**config.mk**
```make
export PLATFORM = asap7
export DESIGN_NAME = spi_cfg_master
export DESIGN_NICKNAME = d
export VERILOG_FILES = /design/src/rtl/spi_cfg_master.sv
export SDC_FILE = /design/constraint.sdc
export NUM_CORES = 1
export LEC_CHECK = 0
export BUFFER_PORTS_ARGS = -buffer_cell BUFx3_ASAP7_75t_R
export CELL_PAD_IN_SITES_DETAIL_PLACEMENT = 1
export CELL_PAD_IN_SITES_GLOBAL_PLACEMENT = 1
export CORE_UTILIZATION = 45
export CORNER = BC
export DETAILED_ROUTE_END_ITERATION = 16
export PLACE_DENSITY = 0.77
export SLEW_MARGIN = 20
export SYNTH_ARGS = -nofsm -noshare
export SYNTH_HDL_FRONTEND = slang
export SYNTH_SLANG_ARGS = --single-unit
```
**constraint.sdc**
```tcl
# times in ps, capacitances in fF
create_clock -name clk -period 410 [get_ports clk]
set_input_delay 0 -clock clk [delete_from_list [all_inputs] [get_ports clk]]
set_output_delay 0 -clock clk [all_outputs]
set_load 1 [all_outputs]
```
**src/rtl/spi_cfg_master.sv**
```systemverilog
// spi_cfg_master
//   SPI master used to configure ADC/DAC parts from the host register file.
//   Serialises spi_wdata MSB-first (bit [spi_rw_len] first) on a CPOL=0 sclk
//   towards one of two chip selects and, for read transfers, captures spi_sdi
//   into spi_rdata (chip 0) or spi_rdata1 (chip 1), right-aligned.
//
//   Optional feature macro: SPI_3WIRE_EN
//     defined   : reads longer than 16 bits release the shared sdio line
//                 (spi_sdio_oe = 0) after the 16-bit instruction phase.
//     undefined : spi_sdio_oe is tied to 1.
//
// Ports
//   clk, rstb          system clock, asynchronous active-low reset
//   spi_rw_len         transfer length minus one (1..32 bits)
//   spi_ch_sel         0 = csb[0] / spi_rdata, 1 = csb[1] / spi_rdata1
//   spi_d_rise_align   0: launch on sclk fall, sample on rise; 1: the reverse
//   spi_wdata          transmit word
//   spi_wr_en/rd_en    one-cycle start pulses (both together = read)
//   spi_sdi            serial data from the slave
//   spi_sclk/csb/sdo   SPI bus outputs
//   spi_sdio_oe        output enable for a shared sdio pad
//   spi_busy/done      transfer status
//   spi_rdata/rdata1   captured read data per chip
module spi_cfg_master #(
  parameter int CLK_DIV  = 4,
  parameter int CS_SETUP = 2,
  parameter int CS_HOLD  = 2
) (
  input  logic        clk,
  input  logic        rstb,
  input  logic [4:0]  spi_rw_len,
  input  logic        spi_ch_sel,
  input  logic        spi_d_rise_align,
  input  logic [31:0] spi_wdata,
  input  logic        spi_wr_en,
  input  logic        spi_rd_en,
  input  logic        spi_sdi,
  output logic        spi_sclk,
  output logic [1:0]  spi_csb,
  output logic        spi_sdo,
  output logic        spi_sdio_oe,
  output logic        spi_busy,
  output logic        spi_done,
  output logic [31:0] spi_rdata,
  output logic [31:0] spi_rdata1
);

  localparam int SETUP_CYC = CS_SETUP * CLK_DIV;
  localparam int HOLD_CYC  = CS_HOLD * CLK_DIV;

  typedef enum logic [2:0] {IDLE, SETUP, SHIFT, HOLD, DONE} state_t;

  state_t      state, next_state;
  logic [15:0] cnt;        // cycle counter within SETUP/HOLD, or within a half-period in SHIFT
  logic [6:0]  half;       // sclk half-period index during SHIFT (0 .. 2N-1)
  logic [4:0]  len;
  logic        ch;
  logic        align;
  logic        rd;
  logic [31:0] tx;         // current bit always sits in tx[31]
  logic [31:0] rx;
  logic [5:0]  bits;       // number of bits launched onto sdo so far

  logic start, active;
  logic div_last, setup_last, hold_last, half_last;
  logic rise_evt, fall_evt, launch_evt, sample_evt;

  assign start      = spi_wr_en | spi_rd_en;
  assign active     = (state == SETUP) || (state == SHIFT) || (state == HOLD);
  assign div_last   = (cnt == 16'(CLK_DIV - 1));
  assign setup_last = (cnt == 16'(SETUP_CYC - 1));
  assign hold_last  = (cnt == 16'(HOLD_CYC - 1));
  assign half_last  = (half == {1'b0, len, 1'b1});

  // sclk edges happen at half-period boundaries: even->odd is a rise, odd->even a fall.
  assign rise_evt   = (state == SHIFT) && div_last && !half[0];
  assign fall_evt   = (state == SHIFT) && div_last && half[0];
  // The closing fall of the last bit launches nothing; the last bit stays on sdo through HOLD.
  assign launch_evt = align ? rise_evt : (fall_evt && !half_last);
  assign sample_evt = align ? fall_evt : rise_evt;

  always_ff @(posedge clk or negedge rstb) begin
    if (!rstb) state <= IDLE;
    else       state <= next_state;
  end

  always_comb begin
    next_state = state;
    case (state)
      IDLE:    if (start) next_state = SETUP;
      SETUP:   if (setup_last) next_state = SHIFT;
      SHIFT:   if (div_last && half_last) next_state = HOLD;
      HOLD:    if (hold_last) next_state = DONE;
      DONE:    next_state = IDLE;
      default: next_state = IDLE;
    endcase
  end

  always_ff @(posedge clk or negedge rstb) begin
    if (!rstb) begin
      cnt  <= '0;
      half <= '0;
    end else begin
      if (state == IDLE || next_state != state || (state == SHIFT && div_last))
        cnt <= '0;
      else
        cnt <= cnt + 16'd1;
      if (state != SHIFT)
        half <= '0;
      else if (div_last)
        half <= half + 7'd1;
    end
  end

  always_ff @(posedge clk or negedge rstb) begin
    if (!rstb) begin
      len        <= '0;
      ch         <= 1'b0;
      align      <= 1'b0;
      rd         <= 1'b0;
      tx         <= '0;
      rx         <= '0;
      bits       <= '0;
      spi_rdata  <= '0;
      spi_rdata1 <= '0;
    end else begin
      if (state == IDLE && start) begin
        len   <= spi_rw_len;
        ch    <= spi_ch_sel;
        align <= spi_d_rise_align;
        rd    <= spi_rd_en;
        // Left-justify so bit [len] is the first one out.
        tx    <= spi_wdata << (5'd31 - spi_rw_len);
        rx    <= '0;
        // Fall-launch mode presents bit 0 from SETUP entry; rise-launch waits for the first rise.
        bits  <= spi_d_rise_align ? 6'd0 : 6'd1;
      end
      if (launch_evt) begin
        bits <= bits + 6'd1;
        if (bits != 6'd0) tx <= {tx[30:0], 1'b0};
      end
      if (sample_evt) rx <= {rx[30:0], spi_sdi};
      // Update on the edge into DONE so rdata is valid in the done cycle.
      if (state == HOLD && hold_last && rd) begin
        if (ch) spi_rdata1 <= rx;
        else    spi_rdata  <= rx;
      end
    end
  end

`ifdef SPI_3WIRE_EN
  logic oe;
  always_ff @(posedge clk or negedge rstb) begin
    if (!rstb)
      oe <= 1'b1;
    else if (state == HOLD && hold_last)
      oe <= 1'b1;
    else if (launch_evt && rd && bits == 6'd16)
      oe <= 1'b0;   // launching bit 16: instruction phase over, turn the line around
  end
  assign spi_sdio_oe = oe;
`else
  assign spi_sdio_oe = 1'b1;
`endif

  assign spi_sclk = (state == SHIFT) && half[0];
  assign spi_csb  = active ? (ch ? 2'b01 : 2'b10) : 2'b11;
  assign spi_sdo  = active && (bits != 6'd0) && tx[31];
  assign spi_busy = (state != IDLE);
  assign spi_done = (state == DONE);

endmodule

```
# --- Word level (Yosys, flattened, before mapping) ---
# Cells that the tools add are included.
word_totals:
  n_memories: 0
  mem_bits_rw: 0
  elab_cells: 73
  latch_bits: 0
  rom_bits: 0
  reg_bits: 168
classes:
  muxes: 20
  div_mod_pow: 0
  bitwise_logic: 2
  order_cmp: 0
  add_sub_neg: 4
  eq_ne: 9
  n_mul: 0
  n_reduce_logical: 25
  shifts: 1
ops:
  columns: ["op", "count"]
  rows:
  - ["32-bit 2-to-1 mux", 5]
  - ["32-bit by 5-bit left shift with 32-bit output", 1]
  - ["16-bit by 1-bit adder with 16-bit output (second input constant)", 1]
  - ["16-bit by 2-bit equality test with 1-bit output (second input constant)", 1]
  - ["16-bit by 3-bit equality test with 1-bit output (second input constant)", 1]
  - ["16-bit 2-to-1 mux", 1]
  - ["7-bit 2-to-1 mux", 2]
  - ["3-bit 2-to-1 mux", 4]
  - ["6-bit 2-to-1 mux", 2]
  - ["3-bit one-hot mux with 4 select lines", 1]
  - ["1-bit logical AND", 11]
  - ["7-bit by 1-bit adder with 7-bit output (second input constant)", 1]
  - ["7-bit by 6-bit equality test with 1-bit output", 1]
  - ["6-bit by 1-bit adder with 6-bit output (second input constant)", 1]
  - ["3-bit by 2-bit equality test with 1-bit output (second input constant)", 2]
  - ["2-bit nonzero test", 3]
  - ["6-bit nonzero test", 1]
  - ["5-bit subtractor (first input constant)", 1]
  - ["1-bit logical OR", 4]
  - ["2-bit 2-to-1 mux", 2]
  - ["2-bit AND reduction", 2]
  - ["3-bit by 1-bit equality test with 1-bit output (second input constant)", 1]
  - ["3-bit equality test (second input constant)", 1]
  - ["3-bit zero test", 1]
  - ["7 further kinds", 10]

# --- Depth between registers and ports, before layout ---
# Gate-level depths: netlist (run 1).
logic_depth:
  ltp_word: 8
  depth_mapped: 9
  mapped_depth_nobuf: 7

# --- Worst setup path after synthesis (run 1) ---
# No wires, ideal clock.
synth_timing:
  path_kind: "flip-flop to flip-flop"
  start: "register cnt[1]"
  end: "register cnt[13]"
  setup_slack_ps: 150.3
  arrival_ps: 245.1
  setup_time_ps: 14.6
  period_less_slack_ps: 259.7
  path_stages_with_launch: 7
  n_path_buf: 0
  required_time_ps: 395.4
  cell_sequence: "DFFASRHQNx1 OR5x1 OR4x1 OR3x2 OR4x1 XOR2x2 AND2x2"
synth_between:
  elab_chain_cells: 8
  elab_cells_between_ends: 13
  cone_classes: "add/sub: 1; eq/ne: 3; mux: 5; reduce/logical: 4"
synth_lines:
  columns: ["item", "line", "source"]
  rows:
  - ["from (decl)", "54", "logic [15:0] cnt;"]
  - ["from (signal assigned)", "107", "cnt <= cnt + 16'd1;"]
  - ["16-bit by 2-bit equality test with 1-bit output", "70", "assign div_last = (cnt == 16'(CLK_DIV - 1));"]
  - ["1-bit logical AND", "92", "SHIFT: if (div_last && half_last) next_state = HOLD;"]
  - ["3-bit 2-to-1 mux", "92", null]
  - ["3-bit one-hot mux with 4 select lines", "89", "case (state)"]
  - ["3-bit != test", "104", "if (state == IDLE || next_state != state || (state == SHIFT && div_last))"]
  - ["1-bit logical OR (2 in series)", "104", null]
  - ["16-bit 2-to-1 mux *", "104", null]
# Mark *: on every way between the ends. The rest lies on a longest branch, timed or not.
# A chain may end at the register's enable or synchronous reset.

# --- Worst setup path after layout (run 1) ---
layout_timing:
  start: "register cnt[13]"
  end: "register tx[20]"
layout_between:
  elab_chain_cells: 6
  elab_cells_between_ends: 7
  cone_classes: "eq/ne: 1; mux: 2; reduce/logical: 4"
layout_lines:
  columns: ["item", "line", "source"]
  rows:
  - ["16-bit by 2-bit equality test with 1-bit output *", "70", null]
  - ["1-bit logical AND *", "76, 77", null]
  - ["1-bit logical AND", "77", "assign fall_evt = (state == SHIFT) && div_last && half[0];"]
  - ["1-bit logical AND", "79", "assign launch_evt = align ? rise_evt : (fall_evt && !half_last);"]
  - ["1-bit 2-to-1 mux *", "79", null]
  - ["32-bit 2-to-1 mux *", "138", "if (launch_evt) begin"]
  - ["to (signal assigned)", "133", "tx <= spi_wdata << (5'd31 - spi_rw_len);"]
  - ["to (signal assigned)", "140", "if (bits != 6'd0) tx <= {tx[30:0], 1'b0};"]
  - ["to (decl)", "60", "logic [31:0] tx;"]
# Marks and branches as above.

==> impl_table.tex, run 1 <==
\begin{tabular}{lr}
\hline
Metric & Value \\
\hline
\multicolumn{2}{l}{\textbf{Timing}} \\
\quad Maximum frequency from static timing analysis & 3.10 GHz \\
\quad Share of the clock period used by the worst path & 78.7\% \\
\quad Final min period & 323 ps \\
\quad Endpoints failing hold & 0 \\
\quad Max-slew violations & 0 \\
\quad Unrepaired setup endpoints after global routing & false \\
\quad Final setup fails & 0 \\
\quad Accumulated negative setup slack & 0 ps \\
\quad Slew at the pin closest to its max-slew limit & 224 ps \\
\quad Maximum clock skew at final layout & 6.57 ps \\
\quad Max-slew headroom at the worst pin & 29.9\% \\
\multicolumn{2}{l}{\textbf{Yosys}} \\
\quad Synth Area per Inst & 0.142 um\^{}2 \\
\quad Synth area leaders & DFFASRHQNx1\_ASAP7\_75t\_R 45\%, AOI21x1\_ASAP7\_75t\_R 8.1\%, AND2x2\_ASAP7\_75t\_R 8.0\%, OAI21x1\_ASAP7\_75t\_R 4.1\%, OR3x1\_ASAP7\_75t\_R 4.0\% \\
\quad Synthesized netlist cell count & 1010 \\
\quad Share of synthesized area occupied by flip-flops and latches & 44.5\% \\
\quad Commonest register cell after synthesis & DFFASRHQNx1\_ASAP7\_75t\_R \\
\quad Leading area contributor after synthesis & DFFASRHQNx1\_ASAP7\_75t\_R \\
\quad Seq cells post-synth & 168 \\
\quad Asr flop ratio synth & 100\% \\
\quad Synth Warn \# & 1 \\
\quad Top cell type's share of synthesized area & 44.5\% \\
\quad Post-synthesis cell type count & 35 \\
\quad Cell Area, Synth & 143 um\^{}2 \\
\multicolumn{2}{l}{\textbf{Detailed routing}} \\
\quad Detailed router's first-iteration violation count & 343 \\
\quad Post-route M2 wirelength & 1270 um \\
\quad Initial DRT Pass Iterations & 4 \\
\quad Post-route DRC & 0 \\
\quad Amount of wire on M4 after detailed routing & 262 um \\
\quad Drt via density & 7.16 \\
\quad Final wirelength & 3150 um \\
\quad Routed length on M3 & 1550 um \\
\quad DRT antenna net count & 0 \\
\quad Detailed-route wire length per cell & 2.17 um \\
\quad Routed vias & 10393 \\
\multicolumn{2}{l}{\textbf{Layout}} \\
\quad Final Util & 54.4\% \\
\quad Commonest non-fill, non-tap cells in the layout & 169 x TIEHIx1\_ASAP7\_75t\_R, 168 x DFFASRHQNx1\_ASAP7\_75t\_R, 130 x AND2x2\_ASAP7\_75t\_R, 121 x BUFx3\_ASAP7\_75t\_R, 107 x INVx1\_ASAP7\_75t\_R \\
\quad Share of post-route cells with drive strength above 1 & 35.4\% \\
\quad N\_diodes & 0 \\
\quad Area growth from synthesis to final layout & 18.7\% \\
\quad Final-stage net count & 1352 \\
\quad Leading cell type in the layout, fill and taps excluded & TIEHIx1\_ASAP7\_75t\_R \\
\multicolumn{2}{l}{\textbf{Global route}} \\
\quad GRT Residual Overflow & 0 \\
\quad GRT Overall Usage & 9.90\% \\
\quad Pin count of the biggest net entering global routing & 65 \\
\quad Wire length of the first global-routing pass & 5070 um \\
\quad Vias in the first global route & 9896 \\
\multicolumn{2}{l}{\textbf{Critical path}} \\
\quad Setup Crit Path Kind & flop to flop \\
\quad Arr. time, crit path & 372 ps \\
\quad Cells traversed along the worst timing path & AND4x1, AND4x1, NAND3x1, OR3x1, BUFx3, OA21x2, OAI21x1, BUFx2 \\
\quad Required @ worst endpoint & 459 ps \\
\quad Slowest stage cell, crit path & OR3x1\_ASAP7\_75t\_R \\
\quad Slowest stage delay, CP & 65 ps \\
\quad Highest net fanout along the worst path & 24 \\
\quad Worst reg-to-reg path cell count & 8 \\
\quad Cell occurring most often along the worst timing path & AND4x1\_ASAP7\_75t\_R \\
\quad Register-to-register setup slack & 87 ps \\
\quad Critical Path Source Type & flop \\
\quad Type of element capturing the critical path & flop \\
\quad Worst flop-to-flop path startpoint & cnt[13] \\
\quad Endpoint of the worst-slack reg-to-reg timing path & tx[20] \\
\multicolumn{2}{l}{\textbf{Power}} \\
\quad Portion of total power attributed to sequential cells & 36.0\% \\
\quad Total power divided by cell area & 11900 mW/mm\^{}2 \\
\quad Leakage Power & 85.1 nW \\
\quad Clock power share & 26.6\% \\
\quad Combinational fraction of design power & 37.4\% \\
\quad Internal cell power & 1.29 mW \\
\quad Highest ir drop seen on vdd & 4320 uV \\
\quad Switching share of power & 36.1\% \\
\quad Net switching power & 0.729 mW \\
\quad Design Power & 2.02 mW \\
\multicolumn{2}{l}{\textbf{Floorplanning}} \\
\quad Top Ports & 115 \\
\quad Initial standard-cell utilization of the core & 45.9\% \\
\quad Core Region & 312 um\^{}2 \\
\quad Core Rows & 65 \\
\quad Area of the die & 393 um\^{}2 \\
\quad Die span in y & 19.8 um \\
\quad Die outline width & 19.8 um \\
\multicolumn{2}{l}{\textbf{Clock network}} \\
\quad Inserted Clock Buffers & 17 \\
\quad Number of H-tree levels & 4 \\
\quad Clock slew at reported path FFs & 14 ps \\
\quad Post CTS Setup Buffer Count & 0 \\
\quad Buffer cell driving the clock tree root & BUFx4\_ASAP7\_75t\_R \\
\quad CTS tree & built \\
\quad Clock network latency to the later pin of the worst-skew pair & 65 ps \\
\quad Number of sinks on the clock net & 168 \\
\quad Number of buffers between clock root and the deepest sink & 2 \\
\multicolumn{2}{l}{\textbf{Worst hold path}} \\
\quad Hold Crit Depth & 6 \\
\quad Hold Crit Start & spi\_wdata[2] \\
\quad HP Class & input pin to flop \\
\quad Capture endpoint of the worst hold path & tx[5] \\
\multicolumn{2}{l}{\textbf{Job}} \\
\quad Max Cap Violations & 0 \\
\multicolumn{2}{l}{\textbf{Placement}} \\
\quad Total of buffers placed on input and output ports & 113 \\
\quad Gp weighted congestion & 0.601 \\
\quad DPL Wire Length & 2250 um \\
\multicolumn{2}{l}{\textbf{Outcome}} \\
\quad Status & completed \\
\hline
\end{tabular}
-- per-stage QoR --
step | worst slack, ps | cell area (um^2) | instances | hold slack [ps]
4_1_cts | 89.3 | 170 | 1451 | 1.05
2_1_floorplan | 150 | 150 | 1178 | -16.9
6_report | 87.4 | 170 | 1451 | 2.49
5_1_grt | 78.2 | 170 | 1451 | 1.12
3_3_place_gp | 102 | 160 | 1366 | 14.8
3_5_place_dp | 99.6 | 160 | 1366 | 15.7
-- final cells by class --
class	count	area, um^2
Clock buffer	18	3.60
Fill cell	2175	142
Multi-Input combinational cell	668	69.7
Tie cell	169	7.39
Sequential cell	168	63.7
Inverter	107	4.68
Tap cell	130	3.79
Timing Repair Buffer	177	14.9
Clock inverter	14	1.98
-- flip-flops by register name (all words and copies together), names as in the netlist, 3 cells and up --
register	cells
cnt	16
len	5
tx	32
state	3
bits	6
spi_rdata1	32
half	7
spi_rdata	32
rx	32
-- cells in the mapped netlist (7+ instances only) --
| library cell | n |
|---|---|
| DFFASRHQNx1_ASAP7_75t_R | 168 |
| AND2x2_ASAP7_75t_R | 130 |
| INVx1_ASAP7_75t_R | 107 |
| AOI21x1_ASAP7_75t_R | 99 |
| BUFx2_ASAP7_75t_R | 65 |
| OR3x1_ASAP7_75t_R | 65 |
| NAND2x1_ASAP7_75t_R | 55 |
| OAI21x1_ASAP7_75t_R | 50 |
| AO21x1_ASAP7_75t_R | 42 |
| OA21x2_ASAP7_75t_R | 41 |
| OA211x2_ASAP7_75t_R | 30 |
| AND3x1_ASAP7_75t_R | 24 |
| OR2x2_ASAP7_75t_R | 20 |
| NOR2x1_ASAP7_75t_R | 14 |
| AO221x1_ASAP7_75t_R | 13 |
| AO22x1_ASAP7_75t_R | 11 |
| XOR2x2_ASAP7_75t_R | 10 |
| OA22x2_ASAP7_75t_R | 9 |
| OAI22x1_ASAP7_75t_R | 8 |
| AND4x1_ASAP7_75t_R | 7 |
| XNOR2x2_ASAP7_75t_R | 7 |
-- timing repair --
action | 4_1_cts | 5_1_grt
endpoints found under the hold margin | 98 | 0
hold buffers | 53 | 0
resized for setup | 0 | 0
-- logic make-up (layout without fill, tap and decap cells) --
family,Yosys count,after routing,synth area share (%)
flip-flops,168,168,44.5
AO/OA/AOI/OAI,321,321,26.2
XOR/XNOR,17,17,1.91
AND/OR/NAND/NOR,330,330,20.6
other,1,169,0.0306
buffers and inverters,173,316,6.69
-- power groups by stage --
stage | clock network [mW] | registers, mW | logic, mW
after floorplan | 0 | 0.710 | 0.596
after global placement | 0 | 0.737 | 0.720
after detailed placement | 0 | 0.737 | 0.729
after CTS | 0.543 | 0.727 | 0.756
after global routing | 0.560 | 0.736 | 0.793
final | 0.537 | 0.727 | 0.754
-- critical path: cells and delay by family, from the launching register on --
kind | cells | cell delay [ps]
compound gates | 2 | 28
buf+inv | 2 | 53
flops | 1 | 52
simple gates | 4 | 161
-- metal layers --
| layer | vias to the layer above | part of all wire (%) | global-route usage (%) |
|---|---|---|---|
| M7 | - | 0 | 0 |
| M6 | 0 | 0 | 0 |
| M5 | 0 | 2.1 | 1.86 |
| M4 | 67 | 8.3 | 2.27 |
| M3 | 526 | 49 | 19.9 |
| M2 | 5925 | 40 | 24.3 |
| M1 | 3875 | - | - |
-- worst max path at each step --
stage | slack [ps] | startpoint | to
2_1_floorplan | 150 | cnt[1] | cnt[13]
3_3_place_gp | 102 | cnt[0] | spi_rdata1[24]
3_5_place_dp | 100 | cnt[0] | spi_rdata1[24]
4_1_cts | 89 | cnt[13] | tx[20]
5_1_grt | 78 | cnt[0] | spi_rdata[27]
6_report | 87 | cnt[13] | tx[20]
(Power assumes the default switching activity.)
==> run 2, diff against run 1 <==
CORE_UTILIZATION = 44   (was 45)
PLACE_DENSITY = 0.78   (was 0.77)
clock period = 265 ps   (was 410 ps; I/O delays follow)
==> run 2 against run 1 <==
Against the previous run: sequential power rose by 54%; non-clock buffer count rose by 35; via count rose by 2.9%; die area rose by 2.0%; highest routed layer unchanged; critical endpoint is now tx[5]; maximum frequency rose by 24%; routed wire length rose by 2.3%; design area rose by 1.8%; clock power rose by 58%; register-to-register slack got worse by 82 ps; global-route usage fell by 0.13 points.
==> impl_table.tex, run 2 (synthesized netlist as in run 1, its figures left out) <==
\begin{tabular}{lr}
\hline
Metric & Value \\
\hline
\multicolumn{2}{l}{\textbf{Placement}} \\
\quad Total of buffers placed on input and output ports & 113 \\
\quad Placed standard-cell area & 163 um\^{}2 \\
\quad DPL Wire Length & 2300 um \\
\quad Gp weighted congestion & 0.590 \\
\multicolumn{2}{l}{\textbf{Timing}} \\
\quad Accumulated negative setup slack & 0 ps \\
\quad Max-slew violations & 0 \\
\quad Maximum frequency from static timing analysis & 3.85 GHz \\
\quad Endpoints failing hold & 0 \\
\quad Slew at the pin closest to its max-slew limit & 171 ps \\
\quad Final min period & 260 ps \\
\quad Final setup fails & 0 \\
\quad Share of the clock period used by the worst path & 98.0\% \\
\quad Max-slew headroom at the worst pin & 46.6\% \\
\quad Maximum clock skew at final layout & 11.0 ps \\
\multicolumn{2}{l}{\textbf{Clock network}} \\
\quad Inserted Clock Buffers & 17 \\
\quad Buffer cell driving the clock tree root & BUFx4\_ASAP7\_75t\_R \\
\quad Number of buffers between clock root and the deepest sink & 2 \\
\quad Clock slew at reported path FFs & 15 ps \\
\quad Clock network latency to the later pin of the worst-skew pair & 68 ps \\
\quad Number of sinks on the clock net & 168 \\
\quad CTS tree & built \\
\quad Number of H-tree levels & 4 \\
\multicolumn{2}{l}{\textbf{Layout}} \\
\quad Commonest non-fill, non-tap cells in the layout & 169 x TIEHIx1\_ASAP7\_75t\_R, 168 x DFFASRHQNx1\_ASAP7\_75t\_R, 148 x BUFx3\_ASAP7\_75t\_R, 130 x AND2x2\_ASAP7\_75t\_R, 107 x INVx1\_ASAP7\_75t\_R \\
\quad Final design area excluding fillers & 173 um\^{}2 \\
\quad N\_diodes & 0 \\
\quad Area growth from synthesis to final layout & 20.9\% \\
\quad Area of all sequential standard cells & 63.7 um\^{}2 \\
\quad Leading cell type in the layout, fill and taps excluded & TIEHIx1\_ASAP7\_75t\_R \\
\quad Filler cell count & 2232 \\
\quad Multi-input logic area & 69.8 um\^{}2 \\
\quad Share of post-route cells with drive strength above 1 & 37.2\% \\
\quad Final-stage net count & 1387 \\
\multicolumn{2}{l}{\textbf{Job}} \\
\quad Max Cap Violations & 0 \\
\multicolumn{2}{l}{\textbf{Detailed routing}} \\
\quad Detailed-route wire length per cell & 2.16 um \\
\quad DRT antenna net count & 0 \\
\quad Routed vias & 10694 \\
\quad Post-route DRC & 0 \\
\quad Drt via density & 7.19 \\
\quad Initial DRT Pass Iterations & 4 \\
\quad Detailed router's first-iteration violation count & 287 \\
\quad Final wirelength & 3220 um \\
\multicolumn{2}{l}{\textbf{Power}} \\
\quad Leakage Power & 90.5 nW \\
\quad Highest ir drop seen on vdd & 7040 uV \\
\quad Total power divided by cell area & 18400 mW/mm\^{}2 \\
\multicolumn{2}{l}{\textbf{Global route}} \\
\quad Vias in the first global route & 9893 \\
\quad GRT Overall Usage & 9.77\% \\
\quad Pin count of the biggest net entering global routing & 53 \\
\quad Wire length of the first global-routing pass & 5160 um \\
\quad GRT Residual Overflow & 0 \\
\multicolumn{2}{l}{\textbf{Critical path}} \\
\quad Required @ worst endpoint & 311 ps \\
\quad Slowest stage delay, CP & 49 ps \\
\quad Cells traversed along the worst timing path & AND4x1, AND4x2, NAND3x1, OR3x2, BUFx4f, OA211x2, AOI21x1 \\
\quad Arr. time, crit path & 306 ps \\
\quad Highest net fanout along the worst path & 19 \\
\quad Critical Path Source Type & flop \\
\quad Slowest stage cell, crit path & DFFASRHQNx1\_ASAP7\_75t\_R \\
\quad Type of element capturing the critical path & flop \\
\quad Setup Crit Path Kind & flop to flop \\
\multicolumn{2}{l}{\textbf{Floorplanning}} \\
\quad Core Region & 320 um\^{}2 \\
\quad Die span in y & 20.0 um \\
\quad Die outline width & 20.0 um \\
\quad Top Ports & 115 \\
\quad Area of the die & 401 um\^{}2 \\
\quad Core Rows & 66 \\
\quad Initial standard-cell utilization of the core & 44.6\% \\
\multicolumn{2}{l}{\textbf{Outcome}} \\
\quad Status & completed \\
\multicolumn{2}{l}{\textbf{Worst hold path}} \\
\quad HP Class & input pin to flop \\
\hline
\end{tabular}
-- run 2: changes by cell type in the layout (fill, tap and decap cells not counted), sizes merged --
cell / before / now
BUF: 195 / 235
CKINVDC: 3 / 0
INV: 118 / 116
-- run 2: final cells by class --
cell class / instances / share of cell area, %
clock inverter: 9 / 0.447
clock buffer: 23 / 2.50
sequential: 168 / 36.8
tie: 169 / 4.28
multi-input combinational: 668 / 40.4
inverter: 107 / 2.71
tap: 132 / 2.23
timing repair buffer: 212 / 10.6
-- run 2: critical path, delay by kind of cell (launching register included) --
kind | cells | cell delay [ps]
AO/OA/AOI/OAI | 2 | 45
buffers and inverters | 1 | 23
flip-flops | 1 | 49
AND/OR/NAND/NOR | 4 | 113
-- run 2: routing by layer --
metal | GRT usage [%] | up-vias | routed length, um
M7 | 0 | - | 0
M6 | 0 | 0 | 0
M5 | 1.88 | 0 | 66
M4 | 2.32 | 72 | 266
M3 | 19.2 | 553 | 1570
M2 | 24.5 | 6124 | 1320
M1 | - | 3945 | -
-- run 2: final timing paths --
check / slack, ps / cells after the start / startpoint / endpoint
hold reg to reg: 37 / 1 / tx[8] / tx[9]
setup / recovery: 5 / 7 / cnt[14] / tx[5]
hold / removal: 2 / 6 / spi_wdata[21] / tx[28]
setup reg to reg: 5 / 7 / cnt[14] / tx[5]
min in group asynchronous: 7 / 7 / rstb / len[1]
max in group asynchronous: 201 / 6 / rstb / bits[2]
-- run 2: power breakdown --
group	leakage (nW)	internal (mW)	total, mW	switching [mW]
sequential	17.5	0.952	1.12	0.169
combinational	68.4	0.650	1.21	0.561
clock	4.63	0.471	0.847	0.376
total	90.5	2.07	3.18	1.11
-- run 2: timing repair --
| action | CTS | global route |
|---|---|---|
| setup endpoints to repair | 0 | 22 |
| hold buffers | 50 | 2 |
| endpoints found under the hold margin | 93 | 3 |
| resized for setup | 0 | 5 |
| setup buffers | 0 | 6 |
-- run 2: metrics by stage --
step,setup WS (ps),cells,hold slack [ps],util [%],power [mW]
floorplan,5.30,1178,-16.9,-,2.02
global placement,13.6,1398,15.5,51.0,2.28
detailed placement,9.83,1398,15.8,51.0,2.30
CTS,4.64,1480,0.517,53.7,3.18
global route,-0.378,1488,0.0376,53.9,3.29
finish,5.41,1488,2.29,53.9,3.18
==> run 3, diff against run 2 <==
CORE_UTILIZATION = 45   (was 44)
PLACE_DENSITY = 0.77   (was 0.78)
clock period = 320 ps   (was 265 ps; I/O delays follow)
==> run 3 against run 2 <==
Against the previous run: register-to-register slack improved by 21 ps; utilization rose by 0.86 points; sequential power fell by 17%; total power fell by 18%; first-iteration DRC count fell by 19%; largest power group unchanged; largest cell class unchanged.
==> impl_table.tex, run 3 (synthesized netlist as in run 1, its figures left out) <==
\begin{tabular}{lr}
\hline
Metric & Value \\
\hline
\multicolumn{2}{l}{\textbf{Outcome}} \\
\quad Status & completed \\
\multicolumn{2}{l}{\textbf{Critical path}} \\
\quad Worst reg-to-reg path cell count & 8 \\
\quad Required @ worst endpoint & 380 ps \\
\quad Type of element capturing the critical path & flop \\
\quad Crit path buf inv count & 1 \\
\quad Highest net fanout along the worst path & 15 \\
\quad Slowest stage cell, crit path & DFFASRHQNx1\_ASAP7\_75t\_R \\
\quad Top cell family by delay on the critical path & simple AND/OR/NAND/NOR gates \\
\quad Depth of the critical timing path with buffers and inverters included & 8 \\
\quad Slowest stage delay, CP & 52 ps \\
\quad Setup Crit Path Kind & flop to flop \\
\quad Critical Path Source Type & flop \\
\quad Cells traversed along the worst timing path & AND4x1, AND4x1, NAND3x1, OR3x1, NAND2x1, OA22x2, NAND2x1, BUFx2 \\
\quad Arr. time, crit path & 353 ps \\
\multicolumn{2}{l}{\textbf{Floorplanning}} \\
\quad Die outline width & 19.8 um \\
\quad Top Ports & 115 \\
\quad Die span in y & 19.8 um \\
\quad Core Rows & 65 \\
\quad Area of the die & 393 um\^{}2 \\
\quad Initial standard-cell utilization of the core & 45.9\% \\
\quad Core Region & 312 um\^{}2 \\
\multicolumn{2}{l}{\textbf{Timing}} \\
\quad Setup ws final & 26.7 ps \\
\quad Unrepaired setup endpoints after global routing & false \\
\quad Final min period & 293 ps \\
\quad Max-slew violations & 0 \\
\quad Slew at the pin closest to its max-slew limit & 139 ps \\
\quad Max-slew headroom at the worst pin & 56.6\% \\
\quad Accumulated negative setup slack & 0 ps \\
\quad Final setup fails & 0 \\
\quad Endpoints failing hold & 0 \\
\quad Share of the clock period used by the worst path & 91.7\% \\
\quad Maximum clock skew at final layout & 5.05 ps \\
\quad Maximum frequency from static timing analysis & 3.41 GHz \\
\multicolumn{2}{l}{\textbf{Placement}} \\
\quad Gp weighted congestion & 0.590 \\
\quad Placed standard-cell area & 161 um\^{}2 \\
\quad Pre-CTS setup slack & 36.0 ps \\
\quad Total of buffers placed on input and output ports & 113 \\
\quad DPL Wire Length & 2270 um \\
\multicolumn{2}{l}{\textbf{Layout}} \\
\quad Share of post-route cells with drive strength above 1 & 36.2\% \\
\quad N\_diodes & 0 \\
\quad Multi-input logic area & 69.7 um\^{}2 \\
\quad Final design area excluding fillers & 171 um\^{}2 \\
\quad Leading cell type in the layout, fill and taps excluded & TIEHIx1\_ASAP7\_75t\_R \\
\quad Filler cell count & 2187 \\
\quad Final-stage net count & 1367 \\
\quad Area of all sequential standard cells & 63.7 um\^{}2 \\
\quad Area growth from synthesis to final layout & 19.5\% \\
\quad Commonest non-fill, non-tap cells in the layout & 169 x TIEHIx1\_ASAP7\_75t\_R, 168 x DFFASRHQNx1\_ASAP7\_75t\_R, 131 x BUFx3\_ASAP7\_75t\_R, 130 x AND2x2\_ASAP7\_75t\_R, 107 x INVx1\_ASAP7\_75t\_R \\
\quad Final Util & 54.8\% \\
\multicolumn{2}{l}{\textbf{Job}} \\
\quad Max Cap Violations & 0 \\
\multicolumn{2}{l}{\textbf{Global route}} \\
\quad Pin count of the biggest net entering global routing & 88 \\
\quad GRT Overall Usage & 10.0\% \\
\quad M3 global-route usage & 20.4\% \\
\quad Wire length of the first global-routing pass & 5080 um \\
\quad Vias in the first global route & 9902 \\
\quad Global-route M4 utilization & 2.33\% \\
\quad GRT Residual Overflow & 0 \\
\quad M2 track demand over resource in global routing & 24.2\% \\
\quad Global routing's busiest layer & M2 \\
\multicolumn{2}{l}{\textbf{Clock network}} \\
\quad Number of H-tree levels & 4 \\
\quad Buffer cell driving the clock tree root & BUFx4\_ASAP7\_75t\_R \\
\quad CTS tree & built \\
\quad Number of sinks on the clock net & 168 \\
\quad Clock slew at reported path FFs & 15 ps \\
\quad Inserted Clock Buffers & 17 \\
\quad Cells resized by post-CTS repair & 0 \\
\quad Clock network latency to the later pin of the worst-skew pair & 64 ps \\
\quad Number of buffers between clock root and the deepest sink & 2 \\
\multicolumn{2}{l}{\textbf{Detailed routing}} \\
\quad Detailed-route wire length per cell & 2.18 um \\
\quad Post-route DRC & 0 \\
\quad Final wirelength & 3200 um \\
\quad DRT antenna net count & 0 \\
\quad Detailed router's first-iteration violation count & 233 \\
\quad Drt via density & 7.09 \\
\quad Initial DRT Pass Iterations & 4 \\
\quad Routed vias & 10390 \\
\multicolumn{2}{l}{\textbf{Power}} \\
\quad Leakage Power & 87.0 nW \\
\quad Total power divided by cell area & 15300 mW/mm\^{}2 \\
\quad Highest ir drop seen on vdd & 5530 uV \\
\quad Design Power & 2.61 mW \\
\multicolumn{2}{l}{\textbf{Worst hold path}} \\
\quad HP Class & input pin to flop \\
\quad Hold Crit Depth & 4 \\
\hline
\end{tabular}
run 3: cell types whose count changed in the layout (fill, tap and decap cells not counted), moves of 3 or more:
| cell | previous run | this run |
|---|---|---|
| BUFx2_ASAP7_75t_R | 54 | 59 |
| BUFx3_ASAP7_75t_R | 148 | 131 |
| BUFx6f_ASAP7_75t_R | 9 | 5 |
| BUFx4f_ASAP7_75t_R | 3 | 0 |
run 3: metrics by stage:
step                hold slack (ps)  std cells
floorplan                     -16.9       1178
global placement               12.4       1378
detailed placement             12.1       1378
CTS                           0.651       1465
global route                   1.15       1466
finish                         1.96       1466
run 3: final cells by class:
class / instances / share of cell area [%]
clock buffers: 24 / 2.58
clock inverters: 8 / 0.546
inverters: 107 / 2.74
multi-input cells: 668 / 40.8
flip-flops and latches: 168 / 37.3
well taps: 130 / 2.22
tie cells: 169 / 4.33
repair buffers: 192 / 9.52
run 3: worst paths after layout:
path / start / endpoint / slack (ps)
worst max-delay path: cnt[13] / tx[16] / 27
worst min-delay path: spi_rw_len[0] / len[0] / 2
worst max register to register: cnt[13] / tx[16] / 27
worst min register to register: tx[11] / tx[12] / 36
max in group asynchronous: rstb / align / 265
min in group asynchronous: rstb / spi_rdata[21] / 5
run 3: where the power goes:
group	switching, mW	internal, mW	leakage [nW]	total (mW)
Clock	0.311	0.393	4.65	0.704
Sequential	0.142	0.789	17.5	0.931
Combinational	0.455	0.521	64.8	0.976
run 3: layer usage:
layer	vias up	wire length (um)
M7	-	0
M5	0	65
M1	3905	-
M6	0	0
M3	529	1580
M4	63	264
M2	5893	1290
run 3: worst reg2reg max path, stage delays in order, from the launching register on:
cell	delay (ps)
DFFASRHQNx1_ASAP7_75t_R	52
AND4x1_ASAP7_75t_R	30
AND4x1_ASAP7_75t_R	43
NAND3x1_ASAP7_75t_R	22
OR3x1_ASAP7_75t_R	49
NAND2x1_ASAP7_75t_R	48
OA22x2_ASAP7_75t_R	26
NAND2x1_ASAP7_75t_R	6
BUFx2_ASAP7_75t_R	13
run 3: timing repair:
| item | in CTS | in global routing |
|---|---|---|
| hold endpoints to repair | 79 | 1 |
| setup buffers | 0 | 0 |
| hold buffers | 55 | 1 |
